$ cat src/rtl/regfile_sb_pkg.sv
// Shared widths and constants for the regfile_sb integer register file.
package regfile_sb_pkg;
  localparam int XLEN         = 64;
  localparam int NREG         = 32;
  localparam int REG_BUS      = XLEN;
  localparam int REG_ADDR_BUS = 5;
  localparam int SB_W         = 2;

  localparam logic [REG_ADDR_BUS-1:0] REG_ZERO = 5'd0;
  localparam logic [SB_W-1:0]         SB_MAX   = {SB_W{1'b1}};

  typedef logic [REG_BUS-1:0]      reg_bus_t;
  typedef logic [REG_ADDR_BUS-1:0] reg_addr_t;

  function automatic logic addr_live(input reg_addr_t a);
    return (a != REG_ZERO);
  endfunction
endpackage

$ cat src/rtl/regfile_sb_scoreboard.sv
// Pending-write scoreboard: one saturating counter per architectural register.
module regfile_scoreboard
  import regfile_sb_pkg::*;
(
  input  logic                    clk,
  input  logic                    rst,
  input  logic                    i_set,
  input  logic [REG_ADDR_BUS-1:0] i_set_addr,
  input  logic                    i_clr,
  input  logic [REG_ADDR_BUS-1:0] i_clr_addr,
  output logic                    o_full,
  output logic [NREG-1:0]         o_nz,
  output logic [NREG-1:0]         o_one
);
  logic [NREG-1:0][SB_W-1:0] r_cnt;
  logic [NREG-1:0]           w_inc_v;
  logic [NREG-1:0]           w_dec_v;
  logic                      w_inc;
  logic                      w_dec;

  // Qualify issue and retire, decode them to per-register strobes
  always_comb begin
    o_full = addr_live(i_set_addr) && (r_cnt[i_set_addr] == SB_MAX);
    w_inc  = i_set && addr_live(i_set_addr) && !o_full;
    w_dec  = i_clr && addr_live(i_clr_addr) && (r_cnt[i_clr_addr] != '0);
    for (int i = 0; i < NREG; i++) begin
      w_inc_v[i] = w_inc && (i_set_addr == REG_ADDR_BUS'(i));
      w_dec_v[i] = w_dec && (i_clr_addr == REG_ADDR_BUS'(i));
      o_nz[i]    = (r_cnt[i] != '0);
      o_one[i]   = (r_cnt[i] == SB_W'(1));
    end
  end

  // Counter update; an issue and a retire to the same register cancel out
  always_ff @(posedge clk or posedge rst) begin
    if (rst) begin
      r_cnt <= '0;
    end else begin
      r_cnt[0] <= '0;
      for (int i = 1; i < NREG; i++) begin
        if (w_inc_v[i] && !w_dec_v[i]) begin
          r_cnt[i] <= r_cnt[i] + SB_W'(1);
        end else if (w_dec_v[i] && !w_inc_v[i]) begin
          r_cnt[i] <= r_cnt[i] - SB_W'(1);
        end else begin
          r_cnt[i] <= r_cnt[i];
        end
      end
    end
  end
endmodule

$ cat src/rtl/regfile_sb.sv
// 32 x 64-bit register file with same-cycle write bypass and a scoreboard-driven decode stall.
// Optional macro REGFILE_DEBUG_PORT_EN adds dbg_regs / dbg_pending state views.
module regfile_sb
  import regfile_sb_pkg::*;
(
  input  logic                    clk,
  input  logic                    rst,
  input  logic                    w_ena,
  input  logic [REG_ADDR_BUS-1:0] w_addr,
  input  logic [REG_BUS-1:0]      w_data,
  input  logic                    r1_ena,
  input  logic [REG_ADDR_BUS-1:0] r1_addr,
  output logic [REG_BUS-1:0]      r1_data,
  input  logic                    r2_ena,
  input  logic [REG_ADDR_BUS-1:0] r2_addr,
  output logic [REG_BUS-1:0]      r2_data,
  input  logic                    sb_set,
  input  logic [REG_ADDR_BUS-1:0] sb_addr,
  output logic                    sb_full,
  output logic                    stall
`ifdef REGFILE_DEBUG_PORT_EN
  ,
  output logic [NREG*XLEN-1:0]    dbg_regs,
  output logic [NREG-1:0]         dbg_pending
`endif
);
  logic [NREG-1:0][REG_BUS-1:0] r_regs;
  logic                         w_full;
  logic [NREG-1:0]              w_nz;
  logic [NREG-1:0]              w_one;
  logic                         w_pend1;
  logic                         w_pend2;

  regfile_scoreboard u_sb (
    .clk        (clk),
    .rst        (rst),
    .i_set      (sb_set),
    .i_set_addr (sb_addr),
    .i_clr      (w_ena),
    .i_clr_addr (w_addr),
    .o_full     (w_full),
    .o_nz       (w_nz),
    .o_one      (w_one)
  );

  // Register storage; x0 is never written
  always_ff @(posedge clk or posedge rst) begin
    if (rst) begin
      r_regs <= '0;
    end else if (w_ena && addr_live(w_addr)) begin
      r_regs[w_addr] <= w_data;
    end else begin
      r_regs <= r_regs;
    end
  end

  // Source 1 read with bypass from the writeback port
  always_comb begin
    r1_data = '0;
    if (!rst && r1_ena && addr_live(r1_addr)) begin
      if (w_ena && (w_addr == r1_addr)) r1_data = w_data;
      else                              r1_data = r_regs[r1_addr];
    end else begin
      r1_data = '0;
    end
  end

  // Source 2 read with bypass from the writeback port
  always_comb begin
    r2_data = '0;
    if (!rst && r2_ena && addr_live(r2_addr)) begin
      if (w_ena && (w_addr == r2_addr)) r2_data = w_data;
      else                              r2_data = r_regs[r2_addr];
    end else begin
      r2_data = '0;
    end
  end

  // A last pending writer retiring this cycle is served by the bypass, so it does not stall
  always_comb begin
    w_pend1 = r1_ena && addr_live(r1_addr) && w_nz[r1_addr]
              && !(w_ena && (w_addr == r1_addr) && w_one[r1_addr]);
    w_pend2 = r2_ena && addr_live(r2_addr) && w_nz[r2_addr]
              && !(w_ena && (w_addr == r2_addr) && w_one[r2_addr]);
    stall   = !rst && (w_pend1 || w_pend2);
    sb_full = !rst && w_full;
  end

`ifdef REGFILE_DEBUG_PORT_EN
  assign dbg_regs    = r_regs;
  assign dbg_pending = w_nz;
`endif
endmodule

$ cat config.mk
export PLATFORM = ihp-sg13g2
export DESIGN_NAME = regfile_sb
export DESIGN_NICKNAME = d
export VERILOG_FILES = /design/src/rtl/regfile_sb_pkg.sv /design/src/rtl/regfile_sb_scoreboard.sv /design/src/rtl/regfile_sb.sv
export SDC_FILE = /design/constraint.sdc
export NUM_CORES = 2
export LEC_CHECK = 0
export ABC_CLOCK_PERIOD_IN_PS = 194700
export BUFFER_PORTS_ARGS = -buffer_cell sg13g2_buf_4
export CAP_MARGIN = 20
export CORE_ASPECT_RATIO = 0.6
export CORE_UTILIZATION = 50
export DETAILED_ROUTE_END_ITERATION = 10
export PLACE_DENSITY = 0.68
export SKIP_LAST_GASP = 1
export SYNTH_ARGS = -nofsm -noshare
export SYNTH_HDL_FRONTEND = slang
export SYNTH_SLANG_ARGS = --single-unit
$ cat constraint.sdc
create_clock -name clk -period 194.7 [get_ports clk]
set_input_delay 58.41 -clock clk [delete_from_list [all_inputs] [get_ports clk]]
set_output_delay 58.41 -clock clk [all_outputs]
set_load 0.02 [all_outputs]
== Word level (Yosys, flattened, before mapping) ==
Index checks and enable logic that the tools add are counted.

* Input bits: 90
* Register bits: 2,110
* Output and inout port bits: 130
* Word-level logic and storage cells: 591

* Muxes and demuxes: 85
* Reduce and logical (&&, ||, !) cells: 280
* Equal/unequal tests: 96
* $add $sub $neg: 62
* Order comparisons: 5

{| class="wikitable"
|+ Operators by type and width
! cell !! count
|-
| 2048-bit bitwise mux || 1
|-
| 64-bit binary-select mux with 5-bit select || 2
|-
| 64-bit two-way mux || 7
|-
| 64-bit demux with 5-bit select || 1
|-
| 5-bit equality test, second input constant || 32
|-
| 1-bit logical AND || 146
|-
| 2-bit two-way mux || 64
|-
| 2-bit nonzero test || 63
|-
| 5-bit by 4-bit equality test with 1-bit output, second input constant || 16
|-
| 1-bit zero test || 66
|-
| 2-bit by 1-bit adder with 2-bit output, second input constant || 31
|-
| 2-bit by 1-bit equality test with 1-bit output, second input constant || 31
|-
| 2-bit by 1-bit subtractor with 2-bit output, second input constant || 31
|-
| 5-bit by 3-bit equality test with 1-bit output, second input constant || 8
|-
| 5-bit by 6-bit < comparator with 1-bit output, second input constant || 4
|-
| 1-bit binary-select mux with 5-bit select || 4
|-
| 2-bit binary-select mux with 5-bit select || 2
|-
| 5-bit by 2-bit equality test with 1-bit output, second input constant || 4
|-
| 5-bit nonzero test || 4
|-
| 5-bit by 1-bit equality test with 1-bit output, second input constant || 2
|-
| 5-bit equality test || 2
|-
| 5-bit by 1-bit greater-or-equal comparator with 1-bit output, second input constant || 1
|-
| 1-bit two-way mux || 4
|-
| 2-bit equality test, second input constant || 1
|-
| 1-bit logical OR || 1
|}

== Longest topological paths before layout ==
* Word-level depth: 11
* Gate-level depth with buffers: 12

== Hierarchy ==
From an unflattened synthesis, not the netlist that was laid out.

* Cells, all modules: 8,158
* Area, all modules: 211,957.5 sq um

{| class="wikitable"
|+ By module, submodules not included
! module !! area each (sq um) !! seq. area each (sq um) !! cells an instance !! instances
|-
| regfile_sb || 203,595.2 || 97,193.8 || 7,597 || 1
|-
| regfile_scoreboard || 8,362.3 || 3,037.3 || 561 || 1
|}

== Least setup slack after synthesis ==
Ideal clock, no wire load.

* Path kind: input to output
* Start point: input port rst
* End point: output port r2_data[1]
* Arrival time: 90.759 ns
* Setup slack: 45.531 ns
* Data required time: 136.290 ns
* Stages: 6
* Buffers on the path: 3
* Path through: inv_1 > nand3_1 > buf_1 > buf_4 > buf_2 > nor3_1

* Word-level cells in the longest chain between the ends: 4

{| class="wikitable"
|+ RTL lines
! element !! RTL line !! text
|-
| from (decl) || regfile_sb.sv:7 || <nowiki>input logic rst,</nowiki>
|-
| 1-bit zero test (no line) || - ||
|-
| 1-bit logical AND (2 in a row) || regfile_sb.sv:71 || <nowiki>if (!rst && r2_ena && addr_live(r2_addr)) begin</nowiki>
|-
| 64-bit two-way mux || regfile_sb.sv:71 ||
|-
| to (decl) || regfile_sb.sv:16 || <nowiki>output logic [REG_BUS-1:0] r2_data,</nowiki>
|}

No other way between the ends.

== Worst setup path in the final report ==
* Start point: input port r2_addr[0]
* End point: output port r2_data[45]

* Word-level cells in the longest chain between the ends: 4
* Elaborated cells on any way between the ends: 8
* Those cells by class: eq/ne: 1; mux: 4; reduce/logical: 3

{| class="wikitable"
|+ RTL lines
! element !! RTL line !! text
|-
| from (decl) || regfile_sb.sv:15 || <nowiki>input logic [REG_ADDR_BUS-1:0] r2_addr,</nowiki>
|-
| 64-bit binary-select mux with 5-bit select / 5-bit equality test (equally long branches) || regfile_sb.sv:73, regfile_sb.sv:72 ||
|-
| 64-bit two-way mux (not written as such) / 1-bit logical AND (equally long branches) || regfile_sb.sv:73, regfile_sb.sv:72 ||
|-
| 64-bit two-way mux || regfile_sb.sv:72 || <nowiki>if (w_ena && (w_addr == r2_addr)) r2_data = w_data;</nowiki>
|-
| 64-bit two-way mux * || regfile_sb.sv:71 ||
|}

Every way passes the cells marked *; elsewhere a longest branch is shown, timed or not. The select of a mux whose other input is x is not followed.

==> flow_summary.json <==
{
  "p_sw_frac": 0.1959,
  "ctsResizeCount": 0,
  "setup_ws_ps": 73490,
  "drc": 0,
  "die_area_um2": 471400,
  "place_hpwl_um": 420600,
  "grtUsageTotal": 0.1481,
  "pwr-share-comb": 0.134,
  "wl_metal3_um": 290600,
  "dpl-instance-area_um2": 213500,
  "r2r-start": "u_sb.r_cnt[48]",
  "yosys_warnings": 1,
  "p_seq_frac": 0.562,
  "avgSynthCellArea_um2": 24.33,
  "die_y_um": 538.9,
  "numPortBuffers": 219,
  "pin_count": 220,
  "clockBufferDepth": 4,
  "synth_top_area_frac": 0.4737,
  "areaGrowthSynthToFinish_pct": 7.973,
  "final_layout_size_suffix_gt1_frac": 0.05832,
  "reg2reg_slack_ps": 192450,
  "hold_start": "r_regs[1061]",
  "setup_violations": 0,
  "leakage_nw": 13700,
  "hold_violations": 0,
  "grt_max_degree": 9,
  "synth.most_common_cell": "mux2_1",
  "power_density_nw_per_um2": 5.640,
  "synth_nets": 8786,
  "syn_inst": 8696,
  "r2r_cells": 10,
  "ys_top_cells_by_count": "2506 x mux2_1, 2046 x dfrbpq_1, 838 x mux4_1, 347 x buf_4, 332 x buf_1",
  "yosysSeqAreaShare": 0.4737,
  "maxCapViolCount": 0,
  "area.sequential_um2": 100200,
  "cp.arrival_ps": 62800,
  "final_cells": 9741,
  "core.rowCount": 132,
  "fmax_ghz": 0.008250,
  "path_clk_slew_ps": 20,
  "grt_setup_unrepaired": "no",
  "cts_setup_buffers": 0,
  "die_w_um": 874.8,
  "run_status": "completed",
  "path_cells": "buf_4 > buf_1 > buf_1 > buf_1 > buf_1 > buf_1 > buf_1 > buf_1 > buf_1 > buf_1 > buf_1 > buf_1 > mux4_1 > mux4_1 > mux2_1 > nand2_1 > a21oi_1 > buf_4",
  "synth.top_cells.by_area": "dfrbpq_1 47%, mux2_1 21%, mux4_1 15%",
  "wl_metal2_um": 251800,
  "taps": 0,
  "cts.sinks": 2046,
  "p_switching_w": 0.0002524,
  "slowest_delay_ps": 380,
  "skew_ps": 9.897,
  "drv_fanout": 0,
  "worstPathMaxFanout": 8,
  "grt_pass1_wl_um": 788400,
  "synth_cell_types": 36,
  "hold_depth": 1,
  "timing.rr.end": "u_sb.r_cnt[56]",
  "cp-end-kind": "primary output",
  "numCtsBuffers": 329,
  "place_congestion": 0.5040,
  "routedWlPerCell_um": 57.96,
  "p_clk_frac": 0.305,
  "hold_end": "r_regs[1061]",
  "first_iter_violations": 5512,
  "start_util": 0.5051,
  "grt-ovfl-total": 0,
  "htree_levels": 6,
  "fin_nets": 9831,
  "root_buffer": "buf_16",
  "cts_hold_buf": 0,
  "hp-class": "flop to flop",
  "grt_pass1_vias": 85180,
  "whs_ps": 326.9,
  "ys_ff_latch": 2046,
  "synthFlopType": "dfrbpq_1",
  "critPathSlowestCell": "buf_1",
  "dr.pass1.iters": 5,
  "maxSlewHeadroom": 0.4904,
  "dpl.cell_count": 9410,
  "peakVddDrop_v": 0.0001555,
  "final.fill_count": 20520,
  "drv_slew": 0,
  "num_vias": 81120,
  "cp_common_cell": "buf_1",
  "clk_latency_ps": 430,
  "coreArea_um2": 418900,
  "worst-setup-path-type": "input port to primary output",
  "syn-cell-area_um2": 211600,
  "cts_tree": "done",
  "cp-start-kind": "input port",
  "finalSetupTns_ps": 0,
  "period_needed_ps": 121210,
  "metal4_length_um": 19960,
  "tightest_slew_ps": 1278,
  "final_cell_area_um2": 228500,
  "vias_per_cell": 8.327,
  "pre_cts_slack_ps": 73550,
  "drtAntennaViolNets": 0,
  "multi_input_area_um2": 97970,
  "post-route-period-util": 0.6225,
  "wl_um": 564600,
  "p_int_w": 0.001022,
  "critPathRequiredTime_ps": 136290,
  "yosys.area.top_type": "dfrbpq_1",
  "antenna_found_initial": 0
}
## metal layers
layer	vias up	share of wire	GRT usage
Metal5	-	0.0041	0.001903
Metal4	87	0.035	0.005779
Metal3	2610	0.51	0.2777
Metal2	41260	0.45	0.3081
Metal1	37160	-	-
## flip-flops by register name, indices dropped and copies added (netlist names)
register / count
u_sb.r_cnt: 62
r_regs: 1984
## layout make-up
| class | count | share of cell area |
|---|---|---|
| Timing Repair Buffer | 1818 | 0.06474 |
| Inverter | 96 | 0.002327 |
| Clock buffer | 329 | 0.06532 |
| Clock inverter | 1 | 0.00003177 |
| Multi-Input combinational cell | 5450 | 0.4288 |
| Antenna cell | 1 | 0.00002383 |
| Sequential cell | 2046 | 0.4387 |
## worst max-delay path, delay by kind of cell
kind            cells  cell delay [ps]
mux                 3              640
compound gates      1               70
buf+inv            13             3590
simple gates        1               50
## through the flow
step / total power (W) / utilization
CTS: 0.001268 / 0.5454
finish: 0.001288 / 0.5454
detailed placement: 0.0008930 / 0.5097
global placement: 0.0008869 / 0.5097
floorplan: 0.0009283 / -
global route: 0.001304 / 0.5454
## how the worst max path moves through the flow
| stage | from | end | slack, ps | cells after the start |
|---|---|---|---|---|
| 2_1_floorplan | rst | r2_data[1] | 45530 | 6 |
| 3_3_place_gp | r2_addr[0] | r2_data[45] | 73650 | 18 |
| 3_5_place_dp | r2_addr[0] | r2_data[45] | 73550 | 18 |
| 4_1_cts | r2_addr[0] | r2_data[45] | 73530 | 18 |
| 5_1_grt | r2_addr[0] | r2_data[45] | 73300 | 18 |
| 6_report | r2_addr[0] | r2_data[45] | 73490 | 18 |
## power by group through the flow
stage               clock network (W)  registers [W]  logic, W
floorplan                           0       0.000788  0.000140
CTS                          0.000377       0.000721  0.000169
finish                       0.000393       0.000724  0.000172
detailed placement                  0       0.000725  0.000168
global placement                    0       0.000722  0.000165
global route                 0.000393       0.000729  0.000182
## kinds of logic after synthesis
family / synth area share
xor gates and xnor gates: 0.004391
muxes: 0.3658
buffers and inverters: 0.06327
and+or+nand+nor: 0.04805
DFF: 0.4737
AOI/OAI and AO/OA: 0.04476
## layout by cell type (no fill, tap or decap), types with 5 or more instances in the layout
cell      Yosys  routed
nand4_1      33      33
nor4_1       44      44
or3_1         9       9
a21o_1       30      30
nor3_1      146     146
and2_1       26      26
inv_2         5       6
nor2_1      319     319
nand3_1      50      50
and3_1       17      17
xnor2_1      34      34
a21oi_1     235     235
nand2b_1    160     160
nand2_1     252     252
mux4_1      838     838
or2_1        11      11
nor4_2        5       5
nand3b_1     29      29
dfrbpq_1   2046    2046
buf_1       332    1596
inv_1        91      91
o21ai_1     227     227
nor2b_1      76      76
xor2_1       30      30
a22oi_1     105     105
a221oi_1    259     259
mux2_1     2506    2506
buf_16        4     329
buf_4       347     219
Power figures use the tool's default switching activity.
